--- src/rtl/tune_ctrl.sv ---
// Frequency tuning controller: encoder steps adjust a saturating accumulator; results go to the NCO over a req/ack handshake.
// Optional step acceleration is enabled by defining TUNE_ACCEL_EN.
module tune_ctrl #(
    parameter int unsigned FREQ_INIT = 7000000,
    parameter int unsigned FREQ_MIN  = 100000,
    parameter int unsigned FREQ_MAX  = 30000000,
    parameter int unsigned ACCEL_WIN = 2000000
) (
    input  logic        clk,
    input  logic        rst,
    input  logic        cnt,
    input  logic        dir,
    input  logic        sw_tog,
    output logic [31:0] freq_out,
    output logic        upd_req,
    input  logic        upd_ack,
    output logic [2:0]  step_idx,
    output logic        accel_on
);

    localparam logic [1:0] ST_IDLE = 2'd0;
    localparam logic [1:0] ST_REQ  = 2'd1;
    localparam logic [1:0] ST_HOLD = 2'd2;

    localparam logic [32:0] MAX33 = 33'(FREQ_MAX);
    localparam logic [32:0] MIN33 = 33'(FREQ_MIN);

    logic [1:0]  state;
    logic [1:0]  state_next;
    logic        capture;
    logic        dirty;
    logic        sw_prev;
    logic [31:0] freq_acc;
    logic [31:0] acc_next;
    logic [31:0] table_step;
    logic [31:0] eff_step;
    logic [32:0] sum_inc;
    logic [32:0] sum_dec;

    always_comb begin
        table_step = 32'd1;
        case (step_idx)
            3'd0: table_step = 32'd1;
            3'd1: table_step = 32'd10;
            3'd2: table_step = 32'd100;
            3'd3: table_step = 32'd1000;
            3'd4: table_step = 32'd10000;
            3'd5: table_step = 32'd100000;
            3'd6: table_step = 32'd1000000;
            3'd7: table_step = 32'd10000000;
            default: table_step = 32'd1;
        endcase
    end

`ifdef TUNE_ACCEL_EN
    logic [2:0]  run;
    logic [2:0]  run_next;
    logic [31:0] timer;
    logic        last_dir;

    // The step of the cnt that completes a run of four already uses the x8 size.
    always_comb begin
        run_next = run;
        if (cnt) begin
            if ((dir == last_dir) && (timer < ACCEL_WIN)) begin
                run_next = (run == 3'd4) ? 3'd4 : run + 3'd1;
            end else begin
                run_next = 3'd1;
            end
        end else if (timer >= ACCEL_WIN) begin
            run_next = '0;
        end
    end

    // Timer starts at 1 on a cnt so it holds the edge distance to the next cnt.
    always_ff @(posedge clk or posedge rst) begin
        if (rst) begin
            run      <= '0;
            timer    <= '0;
            last_dir <= 1'b0;
        end else begin
            run <= run_next;
            if (cnt) begin
                timer    <= 32'd1;
                last_dir <= dir;
            end else if (timer < ACCEL_WIN) begin
                timer <= timer + 32'd1;
            end
        end
    end

    assign eff_step = (run_next == 3'd4) ? (table_step << 3) : table_step;
    assign accel_on = (run == 3'd4);
`else
    assign eff_step = table_step;
    assign accel_on = 1'b0;
`endif

    assign sum_inc = {1'b0, freq_acc} + {1'b0, eff_step};
    assign sum_dec = {1'b0, freq_acc} - {1'b0, eff_step};

    always_comb begin
        acc_next = freq_acc;
        if (dir) begin
            acc_next = (sum_inc > MAX33) ? 32'(FREQ_MAX) : sum_inc[31:0];
        end else begin
            acc_next = (sum_dec[32] || (sum_dec < MIN33)) ? 32'(FREQ_MIN) : sum_dec[31:0];
        end
    end

    always_ff @(posedge clk or posedge rst) begin
        if (rst) begin
            freq_acc <= 32'(FREQ_INIT);
            step_idx <= 3'd3;
            sw_prev  <= 1'b0;
        end else begin
            if (cnt) begin
                freq_acc <= acc_next;
            end
            if (sw_tog != sw_prev) begin
                step_idx <= step_idx + 3'd1;
            end
            sw_prev <= sw_tog;
        end
    end

    always_comb begin
        state_next = state;
        capture    = 1'b0;
        case (state)
            ST_IDLE: begin
                if (dirty) begin
                    state_next = ST_REQ;
                    capture    = 1'b1;
                end
            end
            ST_REQ: begin
                if (upd_ack) begin
                    state_next = ST_HOLD;
                end
            end
            ST_HOLD: begin
                if (dirty) begin
                    state_next = ST_REQ;
                    capture    = 1'b1;
                end else begin
                    state_next = ST_IDLE;
                end
            end
            default: state_next = ST_IDLE;
        endcase
    end

    // A cnt on the capture edge keeps dirty set, since its result is not in this capture.
    always_ff @(posedge clk or posedge rst) begin
        if (rst) begin
            state    <= ST_IDLE;
            dirty    <= 1'b1;
            freq_out <= 32'(FREQ_INIT);
        end else begin
            state <= state_next;
            dirty <= cnt | (dirty & ~capture);
            if (capture) begin
                freq_out <= freq_acc;
            end
        end
    end

    assign upd_req = (state == ST_REQ);

endmodule

--- config.mk ---
export PLATFORM = asap7
export DESIGN_NAME = tune_ctrl
export DESIGN_NICKNAME = d
export VERILOG_FILES = /design/src/rtl/tune_ctrl.sv
export SDC_FILE = /design/constraint.sdc
export NUM_CORES = 1
export LEC_CHECK = 0
export ABC_AREA = 1
export BUFFER_PORTS_ARGS = -buffer_cell BUFx2_ASAP7_75t_R
export CORE_MARGIN = 3
export CORE_UTILIZATION = 50
export CORNER = WC
export CTS_BUF_LIST = BUFx4_ASAP7_75t_R BUFx8_ASAP7_75t_R
export DETAILED_ROUTE_END_ITERATION = 16
export PLACE_DENSITY = 0.73
export SLEW_MARGIN = 20
export SYNTH_ARGS = -nofsm -noshare
export SYNTH_HDL_FRONTEND = slang
export SYNTH_SLANG_ARGS = --single-unit
--- constraint.sdc ---
# times in ps, capacitances in fF
create_clock -name clk -period 2610 [get_ports clk]
set_clock_uncertainty 10 [all_clocks]
set_input_delay 391.5 -clock clk [delete_from_list [all_inputs] [get_ports clk]]
set_output_delay 391.5 -clock clk [all_outputs]
set_load 5 [all_outputs]
--- asap7_excerpts/config.mk ---
# Some lines of asap7/config.mk
# The design's config.mk overrides what is set with ?=.
export DONT_USE_CELLS          = *x1p*_ASAP7* *xp*_ASAP7*
export DONT_USE_CELLS          += SDF* ICG*
export PLACE_DENSITY ?= 0.60
export MIN_ROUTING_LAYER       ?= M2
export MIN_CLK_ROUTING_LAYER   ?= M4
export MAX_ROUTING_LAYER       ?= M7
--- asap7_excerpts/tech.lef ---
# Some lines of asap7/lef/asap7_tech_1x_201209.lef
LAYER M2
  TYPE ROUTING ;
  DIRECTION HORIZONTAL ;
  WIDTH 0.018 ;
  PITCH 0.045 0.036 ;
END M2
LAYER M3
  TYPE ROUTING ;
  DIRECTION VERTICAL ;
  PITCH 0.036 ;
  WIDTH 0.018 ;
END M3
LAYER M4
  TYPE ROUTING ;
  DIRECTION HORIZONTAL ;
  PITCH 0.048 ;
  WIDTH 0.024 ;
END M4
LAYER M5
  TYPE ROUTING ;
  DIRECTION VERTICAL ;
  PITCH 0.048 ;
  WIDTH 0.024 ;
END M5
LAYER M6
  TYPE ROUTING ;
  DIRECTION HORIZONTAL ;
  PITCH 0.064 ;
  WIDTH 0.032 ;
END M6
LAYER M7
  TYPE ROUTING ;
  DIRECTION VERTICAL ;
  PITCH 0.064 ;
  WIDTH 0.032 ;
  TYPE ROUTING ;
  DIRECTION VERTICAL ;
END M7
# Some lines of asap7/lef/asap7sc7p5t_28_R_1x_220121a.lef
SITE asap7sc7p5t
  CLASS CORE ;
  SIZE 0.054 BY 0.270 ;
END asap7sc7p5t
--- asap7_excerpts/setRC.tcl ---
# Some lines of asap7/setRC.tcl
# kohm/um and fF/um, for estimates until the routed wires are extracted.
set_layer_rc -layer M2 -resistance 4.62311E-02 -capacitance 1.84542E-01
set_layer_rc -layer M3 -resistance 3.63251E-02 -capacitance 1.53955E-01
set_layer_rc -layer M4 -resistance 2.03083E-02 -capacitance 1.89434E-01
set_layer_rc -layer M5 -resistance 1.93005E-02 -capacitance 1.71593E-01
set_layer_rc -layer M6 -resistance 1.18619E-02 -capacitance 1.76146E-01
set_layer_rc -layer M7 -resistance 1.25311E-02 -capacitance 1.47030E-01
set_wire_rc -signal -resistance 3.23151E-02 -capacitance 1.73323E-01
set_wire_rc -clock -resistance 5.13971E-02 -capacitance 1.44549E-01
--- asap7_excerpts/cells.lib ---
/* An excerpt, not the whole library; the values are those that the flow read. Cells: for some kinds
   of gate, the type with the most instances after synthesis of run 1. It also covers part of the
   worst setup path after layout of run 1. Delay tables are given for some arcs of that path, cut to
   the rows and columns near its slews and loads. Units and nominal conditions, the same in each
   file, are given once. Other cells, attributes and tables are omitted. */
/* asap7/lib/NLDM/asap7sc7p5t_AO_RVT_SS_nldm_211120.lib.gz */
library (asap7sc7p5t_AO_RVT_SS_nldm_211120) {
  delay_model : table_lookup;
  capacitive_load_unit (1,ff);
  leakage_power_unit : "1pW";
  time_unit : "1ps";
  voltage_unit : "1V";
  input_threshold_pct_fall : 50;
  input_threshold_pct_rise : 50;
  nom_temperature : 100;
  nom_voltage : 0.63;
  output_threshold_pct_fall : 50;
  output_threshold_pct_rise : 50;
  slew_lower_threshold_pct_fall : 10;
  slew_lower_threshold_pct_rise : 10;
  slew_upper_threshold_pct_fall : 90;
  slew_upper_threshold_pct_rise : 90;
  operating_conditions (PVT_0P63V_100C) {
    process : 1;
    temperature : 100;
    voltage : 0.63;
  }
  lu_table_template (delay_template_7x7_x1) {
    variable_1 : input_net_transition;
    variable_2 : total_output_net_capacitance;
  }
  cell (AOI21x1_ASAP7_75t_R) {
    area : 0.11664;
    pin (Y) {
      direction : output;
      function : "(!A1 * !B) + (!A2 * !B)";
      timing () {
        related_pin : "A2";
        timing_sense : negative_unate;
        timing_type : combinational;
        cell_rise (delay_template_7x7_x1) {
          index_1 ("10, 20, 40, 80");
          index_2 ("0.72, 1.44, 2.88, 5.76, 11.52");
          values ( \
            "16.2542, 20.8773, 30.0598, 48.3105, 84.7338", \
            "18.8221, 23.4439, 32.6812, 50.951, 87.3792", \
            "22.8421, 28.1972, 37.7186, 55.9967, 92.5412", \
            "28.2825, 34.9589, 46.445, 66.3129, 102.806" \
          );
        }
      }
    }
    pin (A1) {
      direction : input;
      capacitance : 1.02945;
      rise_capacitance : 1.02081;
      fall_capacitance : 1.02945;
    }
    pin (A2) {
      direction : input;
      capacitance : 0.885352;
      rise_capacitance : 0.885352;
      fall_capacitance : 0.883103;
    }
    pin (B) {
      direction : input;
      capacitance : 1.06635;
      rise_capacitance : 1.06635;
      fall_capacitance : 1.06424;
    }
  }
}
/* asap7/lib/NLDM/asap7sc7p5t_INVBUF_RVT_SS_nldm_220122.lib.gz */
library (asap7sc7p5t_INVBUF_RVT_SS_nldm_211120) {
  lu_table_template (delay_template_7x7_x1) {
    variable_1 : input_net_transition;
    variable_2 : total_output_net_capacitance;
  }
  cell (BUFx2_ASAP7_75t_R) {
    area : 0.0729;
    pin (Y) {
      direction : output;
      function : "A";
      timing () {
        related_pin : "A";
        timing_sense : positive_unate;
        timing_type : combinational;
        cell_rise (delay_template_7x7_x1) {
          index_1 ("20, 40, 80");
          index_2 ("11.52, 23.04, 46.08, 92.16");
          values ( \
            "63.53, 100.531, 174.337, 321.807", \
            "70.2806, 107.291, 181.112, 328.579", \
            "80.8792, 117.768, 191.583, 339.081" \
          );
        }
      }
    }
    pin (A) {
      direction : input;
      capacitance : 0.5065;
      rise_capacitance : 0.5065;
      fall_capacitance : 0.506375;
    }
  }
  cell (INVx1_ASAP7_75t_R) {
    area : 0.04374;
    leakage_power () {
      value : 707.158;
    }
    pin (Y) {
      direction : output;
      function : "!A";
    }
    pin (A) {
      direction : input;
      capacitance : 0.578766;
      rise_capacitance : 0.578766;
      fall_capacitance : 0.578112;
    }
  }
  cell (INVx2_ASAP7_75t_R) {
    area : 0.05832;
    pin (Y) {
      direction : output;
      function : "!A";
      timing () {
        related_pin : "A";
        timing_sense : negative_unate;
        timing_type : combinational;
        cell_fall (delay_template_7x7_x1) {
          index_1 ("160, 320");
          index_2 ("5.76, 11.52");
          values ( \
            "59.2652, 84.1483", \
            "81.2322, 115.708" \
          );
        }
      }
    }
    pin (A) {
      direction : input;
      capacitance : 1.10936;
      rise_capacitance : 1.10936;
      fall_capacitance : 1.10765;
    }
  }
}
/* asap7/lib/NLDM/asap7sc7p5t_OA_RVT_SS_nldm_211120.lib.gz */
library (asap7sc7p5t_OA_RVT_SS_nldm_211120) {
  lu_table_template (delay_template_7x7_x1) {
    variable_1 : input_net_transition;
    variable_2 : total_output_net_capacitance;
  }
  cell (OAI21x1_ASAP7_75t_R) {
    area : 0.11664;
    pin (Y) {
      direction : output;
      function : "(!A1 * !A2) + (!B)";
      timing () {
        related_pin : "A1";
        timing_sense : negative_unate;
        timing_type : combinational;
        cell_fall (delay_template_7x7_x1) {
          index_1 ("20, 40");
          index_2 ("1.44, 2.88, 5.76");
          values ( \
            "17.9204, 24.3574, 37.0268", \
            "22.0894, 29.4123, 42.3568" \
          );
        }
      }
    }
    pin (A1) {
      direction : input;
      capacitance : 1.02824;
      rise_capacitance : 1.02824;
      fall_capacitance : 1.01848;
    }
    pin (A2) {
      direction : input;
      capacitance : 0.874367;
      rise_capacitance : 0.874367;
      fall_capacitance : 0.872499;
    }
    pin (B) {
      direction : input;
      capacitance : 1.16756;
      rise_capacitance : 1.16664;
      fall_capacitance : 1.16756;
    }
  }
}
/* asap7/lib/NLDM/asap7sc7p5t_SEQ_RVT_SS_nldm_220123.lib */
library (asap7sc7p5t_SEQ_RVT_SS_nldm_220123) {
  lu_table_template (delay_template_7x7) {
    variable_1 : input_net_transition;
    variable_2 : total_output_net_capacitance;
  }
  cell (DFFASRHQNx1_ASAP7_75t_R) {
    area : 0.37908;
    pin (QN) {
      direction : output;
      function : "IQN";
      timing () {
        related_pin : "CLK";
        timing_sense : non_unate;
        timing_type : rising_edge;
        cell_rise (delay_template_7x7) {
          index_1 ("40, 80");
          index_2 ("0.72, 1.44");
          values ( \
            "87.9139, 96.0466", \
            "98.813, 106.946" \
          );
        }
      }
    }
    pin (CLK) {
      direction : input;
      capacitance : 0.433982;
      rise_capacitance : 0.433982;
      fall_capacitance : 0.433396;
    }
    pin (D) {
      direction : input;
      capacitance : 0.527811;
      rise_capacitance : 0.527811;
      fall_capacitance : 0.521693;
    }
    pin (RESETN) {
      direction : input;
      capacitance : 0.704025;
      rise_capacitance : 0.704025;
      fall_capacitance : 0.701066;
    }
    pin (SETN) {
      direction : input;
      capacitance : 1.02641;
      rise_capacitance : 1.02641;
      fall_capacitance : 1.0259;
    }
    ff (IQN,IQNN) {
      clear : "!SETN";
      clocked_on : "CLK";
      next_state : "!D";
      preset : "!RESETN";
    }
  }
}
/* asap7/lib/NLDM/asap7sc7p5t_SIMPLE_RVT_SS_nldm_211120.lib.gz */
library (asap7sc7p5t_SIMPLE_RVT_SS_nldm_211120) {
  lu_table_template (delay_template_7x7_x1) {
    variable_1 : input_net_transition;
    variable_2 : total_output_net_capacitance;
  }
  cell (NAND2x1_ASAP7_75t_R) {
    area : 0.08748;
    leakage_power () {
      value : 1019.9;
    }
    pin (Y) {
      direction : output;
      function : "(!A) + (!B)";
      timing () {
        related_pin : "B";
        timing_sense : negative_unate;
        timing_type : combinational;
        cell_rise (delay_template_7x7_x1) {
          index_1 ("20, 40");
          index_2 ("0.72, 1.44");
          values ( \
            "17.548, 22.3197", \
            "23.1055, 29.3877" \
          );
        }
      }
    }
    pin (A) {
      direction : input;
      capacitance : 0.924899;
      rise_capacitance : 0.924899;
      fall_capacitance : 0.89242;
    }
    pin (B) {
      direction : input;
      capacitance : 0.924444;
      rise_capacitance : 0.924352;
      fall_capacitance : 0.924444;
    }
  }
  cell (NOR2x1_ASAP7_75t_R) {
    area : 0.08748;
    leakage_power () {
      value : 1352.53;
    }
    pin (Y) {
      direction : output;
      function : "(!A * !B)";
      timing () {
        related_pin : "A";
        timing_sense : negative_unate;
        timing_type : combinational;
        cell_fall (delay_template_7x7_x1) {
          index_1 ("20, 40, 80");
          index_2 ("1.44, 2.88, 5.76");
          values ( \
            "21.118, 28.2535, 42.3532", \
            "28.3449, 35.9602, 49.8647", \
            "38.8807, 49.1963, 65.5221" \
          );
        }
      }
    }
    pin (A) {
      direction : input;
      capacitance : 0.940205;
      rise_capacitance : 0.913092;
      fall_capacitance : 0.940205;
    }
    pin (B) {
      direction : input;
      capacitance : 0.955654;
      rise_capacitance : 0.955654;
      fall_capacitance : 0.953931;
    }
  }
}
# Word-level counts from Yosys, hierarchy flattened
# Memory sizes are Yosys's and may differ from the RTL's.
# Cells that the tools add are included.
[totals]
output_inout_bits = 37
input_bits = 6
register_bits = 71
mem_bits_ro = 168
word_cells = 33
memories = 1
[mem_list]
columns = ["name", "words", "width", "rd", "rd_clocked_by_memory_dff", "wr", "line", "rtl"]
rows = [
  ["(name not given)", 8, 21, 1, 0, 0, "42", "case (step_idx)"],
]
[op_classes]
muxes = 9
n_addsub = 3
n_bitwise = 3
reduce_logical = 4
eq_ne = 5
n_lt_le_gt_ge = 2
[op_table]
columns = ["op", "count"]
rows = [
  ["$mux W32", 3],
  ["$add A32 B32 Y33", 1],
  ["$gt A33 B25 Y1 const B", 1],
  ["$lt A33 B17 Y1 const B", 1],
  ["$sub A32 B32 Y33", 1],
  ["$pmux W2 S3", 1],
  ["$mux W2", 2],
  ["$add A3 B1 Y3 const B", 1],
  ["$mux W1", 3],
  ["$eq A2 B1 Y1 const B", 1],
  ["$eq A2 B2 Y1 const B", 1],
  ["$logic_not A2 Y1", 1],
  ["$ne A2 B1 Y1 const B", 1],
  ["$ne A2 B2 Y1 const B", 1],
  ["$reduce_and A2 Y1", 1],
  ["$reduce_or A2 Y1", 1],
  ["$and A1 B1 Y1", 1],
  ["$logic_or A1 B1 Y1", 1],
  ["$ne A1 B1 Y1", 1],
  ["$not A1 Y1", 1],
  ["$or A1 B1 Y1", 1],
]

# Logic depth before layout (Yosys ltp)
# Gate-level depths: netlist of run 1.
[logic_depth]
depth_word = 6
ltp_mapped = 23
mapped_depth_nobuf = 21

# Worst setup path before layout of run 1
# No wires, ideal clock.
[synth_timing]
kind = "register to register"
from = "register step_idx[2]"
to = "register freq_acc[2]"
stages_incl_launch_ff = 22
period_less_slack_ps = 891.8
required_time_ps = 2562.5
setup_slack_ps = 1718.2
path_buffers = 3
t_arrival_ps = 844.4
setup_time_ps = 37.5
cell_sequence = "DFFASRHQNx1 -> BUFx12f -> BUFx4f -> NAND3x1 -> INVx1 -> FAx1 -> INVx1 -> NAND3x1 -> INVx1 -> AOI21x1 -> OAI21x1 -> NAND3x1 -> AOI21x1 -> NAND2x1 -> OAI21x1 -> NOR2x1 -> AND3x1 -> OAI21x1 -> AOI21x1 -> BUFx6f -> AOI21x1 -> AOI21x1"
[synth_via]
elab_chain_cells = 6
word_cells_on_any_way = 9
classes_between = "add/sub: 2; order compare: 2; mux: 3; reduce/logical: 1; memory: 1"
[synth_rtl]
columns = ["item", "line", "rtl"]
rows = [
  ["start: declaration", "17", "output logic [2:0] step_idx,"],
  ["start signal: assignment", "121", "step_idx <= step_idx + 3'd1;"],
  ["$mem_v2 Z8 W21 *", "-", ""],
  ["$sub A32 B32 Y33", "100", "assign sum_dec = {1'b0, freq_acc} - {1'b0, eff_step};"],
  ["$lt A33 B17 Y1", "107", "acc_next = (sum_dec[32] || (sum_dec < MIN33)) ? 32'(FREQ_MIN) : sum_dec[31:0];"],
  ["$logic_or A1 B1 Y1", "107", ""],
  ["$mux W32", "107", ""],
  ["$mux W32 *", "104", "if (dir) begin"],
  ["end signal: assignment", "113", "freq_acc <= 32'(FREQ_INIT);"],
  ["end signal: assignment", "118", "freq_acc <= acc_next;"],
  ["end: declaration", "33", "logic [31:0] freq_acc;"],
]
# Mark *: on every way between the ends. The rest lies on a longest branch, timed or not.
# A chain may end at the register's enable or synchronous reset.

# Worst setup path after layout of run 1
[layout_timing]
from = "register step_idx[0]"
to = "register freq_acc[18]"
# The elaborated chain is that of the path after synthesis.

# Use of the excerpt's cells after synthesis of run 1
[synth_cell_usage]
columns = ["cell_type", "count", "area_um2"]
rows = [
  ["INVx1", 196, 8.573],
  ["NOR2x1", 175, 15.309],
  ["NAND2x1", 151, 13.209],
  ["AOI21x1", 136, 15.863],
  ["OAI21x1", 133, 15.513],
  ["DFFASRHQNx1", 71, 26.915],
  ["BUFx2", 22, 1.604],
  ["INVx2", 7, 0.408],
  ["other types (25)", 295, 38.272],
  ["all cells", 1186, 135.667],
]

# Slew, load and delay along the final worst setup path of run 1
# Loads are pin plus wire capacitance. Wire resistance can move a delay away from a plain table lookup.
[layout_launch]
kind = "register to register"
launch_clk_at_ps = 97.1
[layout_arcs]
columns = ["cell_type", "arc", "edge_in_out", "wire_delay_in_ps", "input_transition_ps", "fanout", "load_cap_fF", "cell_delay_ps"]
rows = [
  ["DFFASRHQNx1", "CLK -> QN", "rise -> rise", 0.0, 40.1, 1, 0.59, 86.5],
  ["BUFx2", "A -> Y", "rise -> rise", 0.0, 27.2, 20, 25.27, 108.8],
  ["INVx2", "A -> Y", "rise -> fall", 1.7, 194.5, 8, 9.97, 83.1],
  ["NAND3x1", "B -> Y", "fall -> rise", 0.9, 102.8, 4, 3.97, 72.9],
  ["NAND2x1", "B -> Y", "rise -> fall", 0.3, 95.0, 7, 7.20, 66.7],
  ["INVx1", "A -> Y", "fall -> rise", 0.7, 87.7, 3, 2.74, 50.1],
  ["NOR2x1", "A -> Y", "rise -> fall", 0.1, 60.9, 2, 2.01, 37.3],
  ["INVx1", "A -> Y", "fall -> rise", 0.2, 38.1, 2, 2.74, 35.1],
  ["NOR2x1", "B -> Y", "rise -> fall", 0.3, 47.8, 2, 1.92, 30.4],
  ["AOI21x1", "A2 -> Y", "fall -> rise", 0.2, 38.2, 2, 2.36, 33.7],
  ["OAI21x1", "A2 -> Y", "rise -> fall", 0.4, 48.7, 5, 6.30, 46.5],
  ["AOI21x1", "A2 -> Y", "fall -> rise", 1.5, 71.0, 5, 6.29, 66.3],
  ["NAND2x1", "B -> Y", "rise -> fall", 2.3, 106.6, 2, 1.96, 36.7],
  ["INVx1", "A -> Y", "fall -> rise", 0.2, 44.4, 1, 0.94, 23.0],
  ["NOR2x1", "A -> Y", "rise -> fall", 0.0, 26.4, 2, 2.40, 28.2],
  ["NAND2x1", "A -> Y", "fall -> rise", 0.2, 34.7, 1, 1.17, 28.6],
  ["NOR2x1", "B -> Y", "rise -> fall", 0.2, 31.2, 1, 1.34, 22.2],
  ["NAND2x1", "B -> Y", "fall -> rise", 0.2, 24.7, 1, 1.16, 21.9],
  ["OAI21x1", "A1 -> Y", "rise -> fall", 0.1, 28.4, 1, 1.98, 22.1],
  ["NOR2x2", "B -> Y", "fall -> rise", 0.1, 39.3, 26, 28.13, 105.3],
  ["AOI21x1", "A2 -> Y", "rise -> fall", 3.9, 220.7, 1, 0.97, 38.8],
  ["AOI21x1", "A2 -> Y", "fall -> rise", 0.1, 51.1, 1, 1.04, 26.9],
]
[layout_capture]
t_arrival_ps = 1181.7
required_time_ps = 2663.7
setup_slack_ps = 1481.9

==> results.md, run 1 <==
- Layout Nets: 1294
- GP Congestion: 0.6641
- Worst path required time: 2664 ps
- Die Span Y: about 22 microns
- HPWL Detailed: 2835 microns
- Initial Util: slightly above 50%
- Status: complete, no violations
- Synth area leaders: DFFASRHQNx1, AOI21x1, OAI21x1
- YS warnings: 1
- Congestion Overflow GR: 0
- Post-CTS Setup Inserts: 0
- Async S/R FF share, synth: 100.0%
- Drc violations: 0
- Total wire length: 3393 microns
- Worst-margin pin slew: 223.4 ps
- Total GRT Usage: under 10%
- Fill cell count: 1509
- 1st-iter DRT viols: 151
- Avg Inst Size Synth: 0.1144 sq um
- Crit Path Class: reg2reg
- Vias per cell: 7.305
- Syn Inst Count: 1186
- Routed Antenna Nets: 0
- Setup TNS: 0 ps
- PortBufs: 41
- Crit path max fanout: 26
- Most area-hungry cell type in the Yosys netlist: DFFASRHQNx1
- CTS root buffer: BUFx4
- Top Ports: 43
- Clk slew on worst S/H paths: approximately 40 ps
- Final hold vios: 0
- Post-synth top area share: 19.84%
- CTS tree: done
- #FFs+latches synth: between 70 and 80
- Fmax: 886.5 MHz
- Num CTS Buffers: 9
- Diode count: 0
- CTS H-tree lvls: 3
- Max-cap violations: 0
- Arrival time worst endpoint: ~1200 ps
- DR pass1 iterations: 4
- Syn-to-layout area delta: 6.728%
- Area of the mapped netlist: 135.7 sq um
- Crit share post-route: between 40% and 50%
- Final min period: 1128 ps
- Max_slew headroom: 30.19%
- Die W: 22.47 microns
- Count of cell types in the netlist: 33
- CTS resizes: 0
- Seq/Total Area, Yosys: 19.84%
- Core Util, Final: 54.45%
- Average wire per standard cell: 2.405 microns
- RSZ-0062 raised after global routing: false
- Fraction of layout cells with a size suffix above 1: between 15 and 20%
- Bufs on Longest Clock Path: 2
- Vias post-DR: 10310
- Core area: 265.9 sq um
- Slew Viols, Final: 0
- Most common flop cell mapped by yosys: DFFASRHQNx1
- Worst min path class: reg2reg
- # clock sinks: 71
- Post-CTS Hold Buffers: 0
- Vias in the first global route: roughly 9000
- Synth top cells by count: INVx1, NOR2x1, NAND2x1
- Setup violators final: 0
- Largest net degree at the start of global routing: 48
- Worst Setup End Kind: register
- First-pass GRT wire length: 5073 microns
- Die ar.: 505.0 sq um
- Most frequent cell after synthesis: INVx1
- Startpoint types: register
- Rows: 60
- Clock Latency Late Sink: 98 ps
## placed cells by master, fill, tap and decap left out, drive strengths merged
master     instances
AND5               2
TIEHI             71
NAND2            164
NOR2             184
FA                 2
AND2              30
AOI21            136
NAND3             49
MAJ                6
OA21              10
OR3                2
AO22               6
OAI21            133
XOR2              64
AOI211             3
AO21              47
AND3              17
INV              211
AND4               3
NOR3              16
DFFASRHQN         71
XNOR2              1
TIELO              1
BUF               62
## layer usage
| layer | vias up | wire length [microns] | track usage (%) |
|---|---|---|---|
| M7 | - | 0 | 0 |
| M6 | 0 | 3 | 0 |
| M5 | 2 | 59 | 1.185 |
| M4 | 55 | 401 | 2.204 |
| M3 | 692 | 1686 | 16.20 |
| M2 | 5669 | 1242 | 18.39 |
| M1 | 3889 | - | - |
## metrics by stage
step	hold WS, ps	instance area, sq um	setup WS [ps]	cells
6_report	68.05	144.8	1482	1411
5_1_grt	72.01	144.8	1441	1411
4_1_cts	69.00	144.5	1484	1409
3_5_place_dp	73.70	142.9	1492	1393
3_3_place_gp	72.91	142.9	1506	1393
2_1_floorplan	70.95	138.7	1702	1256
## final timing paths
check / cells past startpoint / endpoint / slack, ps / start
setup / recovery: 21 / freq_acc[18]$_DFFE_PP0P_ / 1482 / step_idx[0]$_DFFE_PP1P_
hold / removal: 1 / dirty$_DFF_PP1_ / 68 / state[0]$_DFFE_PP0P_
setup reg to reg: 21 / freq_acc[18]$_DFFE_PP0P_ / 1482 / step_idx[0]$_DFFE_PP1P_
hold reg to reg: 1 / dirty$_DFF_PP1_ / 68 / state[0]$_DFFE_PP0P_
max in group asynchronous: 3 / freq_acc[14]$_DFFE_PP1P_ / 2063 / rst
min in group asynchronous: 2 / state[0]$_DFFE_PP0P_ / 320 / rst
## cell type report
type | count | area, sq um | share of cell area (%)
tap | 120 | 3.499 | 2.417
timing repair buffer | 51 | 3.864 | 2.668
multi-input combinational | 875 | 96.52 | 66.66
inverter | 206 | 9.258 | 6.394
clock buffer | 11 | 1.196 | 0.8257
tie | 72 | 3.149 | 2.175
clock inverter | 5 | 0.3937 | 0.2719
sequential | 71 | 26.91 | 18.59
## kinds of logic after synthesis
| kind of cell | Yosys count | synth area share, % |
|---|---|---|
| buffers and inverters | 238 | 8.952 |
| xor gates and xnor gates | 65 | 7.695 |
| DFF | 71 | 19.84 |
| AOI/OAI and AO/OA | 335 | 27.94 |
| other | 2 | 0.06448 |
| adders and majority gates | 8 | 0.8812 |
| and+or+nand+nor | 467 | 34.63 |
## state kept, by name, indices dropped and copies added (netlist names)
| name | cells |
|---|---|
| freq_out | 32 |
| dirty | 1 |
| freq_acc | 32 |
| sw_prev | 1 |
| step_idx | 3 |
| state | 2 |
## worst max-delay path: stages (launching register included)
cell and delay (ps):
DFFASRHQNx1 86, BUFx2 109, INVx2 83, NAND3x1 73, NAND2x1 67, INVx1 50, NOR2x1 37, INVx1 35
NOR2x1 30, AOI21x1 34, OAI21x1 46, AOI21x1 66, NAND2x1 37, INVx1 23, NOR2x1 28, NAND2x1 29
NOR2x1 22, NAND2x1 22, OAI21x1 22, NOR2x2 105, AOI21x1 39, AOI21x1 27
Power of run 1 is not shown: default switching activity piles up to over one toggle a cycle in this logic, so the estimate is an artifact.
==> run 2, diff against run 1 <==
Settings changed: PLACE_DENSITY 0.73 to 0.76.
Clock period 2610 ps to 955 ps, I/O delays scaled along.
==> results.md, run 2 (same netlist as run 1, synthesis figures left out) <==
- Die W: 22.47 microns
- Vias post-DR: 10530
- Crit-path most repeated cell: NAND2x1
- Commonest non-fill, non-tap cells in the layout: INVx1, NOR2x1, NAND2x1
- Commonest non-fill, non-tap cell in the layout: INVx1
- Arrival time worst endpoint: about 990 ps
- Worst-margin pin slew: 236.9 ps
- PortBufs: between 40 and 50
- Setup violators final: 0
- Worst path cell trace: BUFx6f > NAND2x2 > NOR2x2 > NAND2x2 > NAND2x1 > INVx1 > NOR2x1 > NAND2x1 > OAI21x1 > NAND3x1 > AOI21x1 > AOI21x1 > AOI21x1 > NAND2x1 > INVx1 > NAND2x1 > NOR2x2 > OAI21x1 > NOR2x1 > OAI21x1
- CTS root buffer: BUFx4
- Max_slew headroom: 25.98%
- Rows: 60
- Diode count: 0
- Worst min path class: in2reg
- WL M2: ~1200 microns
- Drc violations: 0
- Die Span Y: 22.47 microns
- Startpoint types: register
- DP Worst Slack: about 5.6 ps
- Crit Path Class: reg2reg
- Status: complete, no violations
- Setup TNS: 0 ps
- Clock Latency Late Sink: 100 ps
- Fraction of layout cells with a size suffix above 1: between 20% and 30%
- Largest net degree at the start of global routing: between 60 and 70
- Die ar.: slightly above 500 sq um
- HPWL Detailed: 2867 microns
- Crit share post-route: 97.37%
- Worst Setup End Kind: register
- Routed Antenna Nets: 0
- Biggest regs: freq_acc x32, freq_out x32, step_idx x3
- Vias in the first global route: 9359
- Worst path required time: a little over 1000 ps
- DR pass1 iterations: 4
- Average wire per standard cell: 2.337 microns
- Vias per cell: 7.156
- Crit path max fanout: 14
- Max-cap violations: 0
- # clock sinks: 71
- Inst Count DP: between 1000 and 1500
- Worst path slowest cell: DFFASRHQNx1
- Total GRT Usage: approximately 8.1%
- Final min period: slightly above 900 ps
- Core area: ~270 sq um
- Layout Nets: roughly 1400
- Clk slew on worst S/H paths: 43 ps
- GP Congestion: 0.6323
- Slew Viols, Final: 0
- Total wire length: 3438 microns
- Syn-to-layout area delta: 10.58%
- PnR worst setup slack: 25.12 ps
- 1st-iter DRT viols: 228
- Post-CTS Hold Buffers: 0
- Bufs on Longest Clock Path: 2
- Post-Layout Cell Count: ~1500
- CTS H-tree lvls: 3
- Congestion Overflow GR: 0
- CTS tree: done
- First-pass GRT wire length: 5200 microns
- Fmax: 1075 MHz
- RSZ-0062 raised after global routing: true
- Initial Util: 51.01%
- Top Ports: 43
- CP peak stage delay: ~120 ps
- M4 wire len: 375 microns
- Final hold vios: 0
- M3 WL: 1781 microns
- Num CTS Buffers: 9
==> run 2: final timing paths <==
path	slack [ps]	depth (start not counted)	from	to
max in group asynchronous	615	3	rst	freq_out[15]$_DFFE_PP1P_
worst max register to register	25	20	step_idx[1]$_DFFE_PP1P_	freq_acc[15]$_DFFE_PP1P_
worst min register to register	72	1	state[0]$_DFFE_PP0P_	dirty$_DFF_PP1_
worst max-delay path	25	20	step_idx[1]$_DFFE_PP1P_	freq_acc[15]$_DFFE_PP1P_
worst min-delay path	31	1	sw_tog	sw_prev$_DFF_PP0_
min in group asynchronous	80	2	rst	state[1]$_DFFE_PP0P_
==> run 2: critical path: cells and delay by family (launching register included) <==
family          cells  cell delay, ps
buf+inv             3             118
flops               1             119
simple gates       11             397
compound gates      6             243
==> run 2: cell type report <==
class	instances	area, sq um
tap	120	3.499
clock inverter	7	0.5832
tie	72	3.149
fill	1473	115.9
timing repair buffer	111	8.704
inverter	206	9.302
clock buffer	9	0.9185
sequential	71	26.91
multi-input combinational	875	96.94
==> run 2: timing repair <==
action | in CTS | in global routing
endpoints found under the setup margin | 8 | 30
cloned | 0 | 0
resized for setup | 0 | 14
setup buffers | 0 | 30
pin swaps | 1 | 6
==> run 2: per-stage QoR <==
| stage | cell area [sq um] | hold slack [ps] | utilization [%] |
|---|---|---|---|
| global route | 150.0 | 25.28 | 56.41 |
| finish | 150.0 | 30.81 | 56.41 |
| floorplan | 138.7 | 70.95 | - |
| CTS | 147.1 | 29.06 | 55.30 |
| detailed placement | 145.6 | 73.66 | 54.73 |
| global placement | 145.6 | 73.99 | 54.73 |
==> run 2: routing by layer <==
metal  track usage, %  vias up  share of wire, %
M4              1.732       58                11
M7                  0        -                 0
M5              1.357        0               1.8
M2              18.35     5837                35
M1                  -     4009                 -
M6                  0        0                 0
M3              17.27      623                52
Power of run 2 is left out for the same reason.
==> run 3, diff against run 2 <==
Settings changed: CAP_MARGIN from default to 20, CELL_PAD_IN_SITES_DETAIL_PLACEMENT from default to 1, CELL_PAD_IN_SITES_GLOBAL_PLACEMENT from default to 1, CORE_UTILIZATION 50 to 46, PLACE_DENSITY 0.76 to 0.85.
==> results.md, run 3 (same netlist as run 1, synthesis figures left out) <==
- Rows: between 60 and 70
- Biggest regs: freq_acc x32, freq_out x32, step_idx x3
- Vias per cell: around 7.3
- Commonest non-fill, non-tap cells in the layout: INVx1, NOR2x1, NAND2x1
- GP Congestion: between 0.6 and 0.7
- Drc violations: 0
- Arrival time worst endpoint: 994 ps
- R2R setup slack: between 20 and 25 ps
- Die W: roughly 23 microns
- Congestion Overflow GR: 0
- Layout Nets: 1330
- CTS root buffer: BUFx4
- Worst setup endpoint: freq_acc[4]$_DFFE_PP0P_
- Worst path required time: 1017 ps
- Status: complete, no violations
- Top Ports: 43
- Bufs on Longest Clock Path: 2
- 1st-iter DRT viols: 195
- Clk slew on worst S/H paths: 47 ps
- Worst-margin pin slew: 237.4 ps
- Setup TNS: 0 ps
- Die ar.: 537.0 sq um
- Post-Place Cell Area: 144.6 sq um
- Final hold vios: 0
- WL M2: 1370 microns
- RR Startpoint: step_idx[1]$_DFFE_PP1P_
- Max_slew headroom: roughly 26%
- PortBufs: 41
- Commonest non-fill, non-tap cell in the layout: INVx1
- Setup violators final: 0
- Slew Viols, Final: 0
- Syn-to-layout area delta: 9.371%
- Vias post-DR: 10650
- Launch point of the worst path: step_idx[1]$_DFFE_PP1P_
- Max-cap violations: 0
- First-pass GRT wire length: 5551 microns
- Average wire per standard cell: about 2.6 microns
- Total GRT Usage: around 8.2%
- Total wire length: around 3700 microns
- M3 WL: approximately 1900 microns
- # clock sinks: 71
- Worst reg2reg path endpoint: freq_acc[4]$_DFFE_PP0P_
- Routed Antenna Nets: 0
- Crit path max fanout: 13
- CTS tree: done
- Clock Latency Late Sink: around 100 ps
- HPWL Detailed: between 3000 and 4000 microns
- Vias in the first global route: 9793
- Diode count: 0
- Crit share post-route: a little over nine tenths
- Fraction of layout cells with a size suffix above 1: 19.44%
- Initial Util: 47.34%
- CTS H-tree lvls: 3
- Worst min path class: in2reg
- DR pass1 iterations: 4
- M4 wire len: 355 microns
- Post-route cell area: 148.4 sq um
- Num CTS Buffers: 9
- Startpoint types: register
- Worst Setup End Kind: register
- Fmax: 1074 MHz
- Final min period: 931.4 ps
- Crit Path Class: reg2reg
- Core area: 286.6 sq um
- Largest net degree at the start of global routing: 57
- Die Span Y: 23.17 microns
- Reg2reg path depth: 20
==> run 3: worst min path at each step <==
| stage | startpoint | to | slack [ps] | cells after the start |
|---|---|---|---|---|
| 4_1_cts | sw_tog | sw_prev$_DFF_PP0_ | 29 | 1 |
| 3_5_place_dp | state[0]$_DFFE_PP0P_ | dirty$_DFF_PP1_ | 73 | 1 |
| 5_1_grt | sw_tog | sw_prev$_DFF_PP0_ | 24 | 1 |
| 3_3_place_gp | state[0]$_DFFE_PP0P_ | dirty$_DFF_PP1_ | 72 | 1 |
| 6_report | sw_tog | sw_prev$_DFF_PP0_ | 31 | 1 |
| 2_1_floorplan | state[0]$_DFFE_PP0P_ | dirty$_DFF_PP1_ | 71 | 1 |
==> run 3: layer usage <==
| layer | track usage [%] | up-vias | share of wire (%) |
|---|---|---|---|
| M7 | 0 | - | 0 |
| M6 | 0 | 0 | 0 |
| M5 | 1.459 | 0 | 2.1 |
| M4 | 1.714 | 69 | 9.5 |
| M3 | 17.87 | 589 | 52 |
| M2 | 18.44 | 6030 | 37 |
| M1 | - | 3961 | - |
==> run 3: timing repair <==
action | CTS | global route
setup buffers | 0 | 19
pin swaps | 1 | 6
resized for setup | 3 | 10
gates cloned | 0 | 0
setup endpoints to repair | 10 | 32
hold buffers | 0 | 0
==> run 3: worst max-delay path: stages (launching register included) <==
cell	delay (ps)
DFFASRHQNx1	112
BUFx4f	53
NAND2x2	35
NOR2x2	43
NAND2x1	48
NAND2x1	35
INVx1	40
NOR2x1	44
NAND2x1	31
OAI21x1	31
NAND3x1	45
AOI21x1	61
NAND2x1	38
OAI21x1	30
NOR2x1	32
AND3x1	47
OAI21x1	25
AOI21x1	22
BUFx4f	56
AOI21x1	25
AOI21x1	24
==> run 3: final cells by class <==
class                   instances  area, sq um
fillers                      2173        138.2
multi-input cells             875        96.83
flip-flops and latches         71        26.91
inverters                     206        9.273
repair buffers                 87        6.794
well taps                     124        3.616
tie cells                      72        3.149
clock buffers                   9       0.9185
clock inverters                 7       0.8894
==> run 3: through the flow <==
stage / utilization (%) / setup WS (ps) / hold WS [ps] / cells
2_1_floorplan: - / 63.18 / 70.95 / 1256
3_3_place_gp: 50.45 / 11.23 / 71.75 / 1416
3_5_place_dp: 50.45 / 2.359 / 73.12 / 1416
4_1_cts: 51.10 / 7.493 / 29.37 / 1432
5_1_grt: 51.78 / -5.253 / 24.39 / 1451
6_report: 51.78 / 23.56 / 31.01 / 1451
Power of run 3 is left out for the same reason.
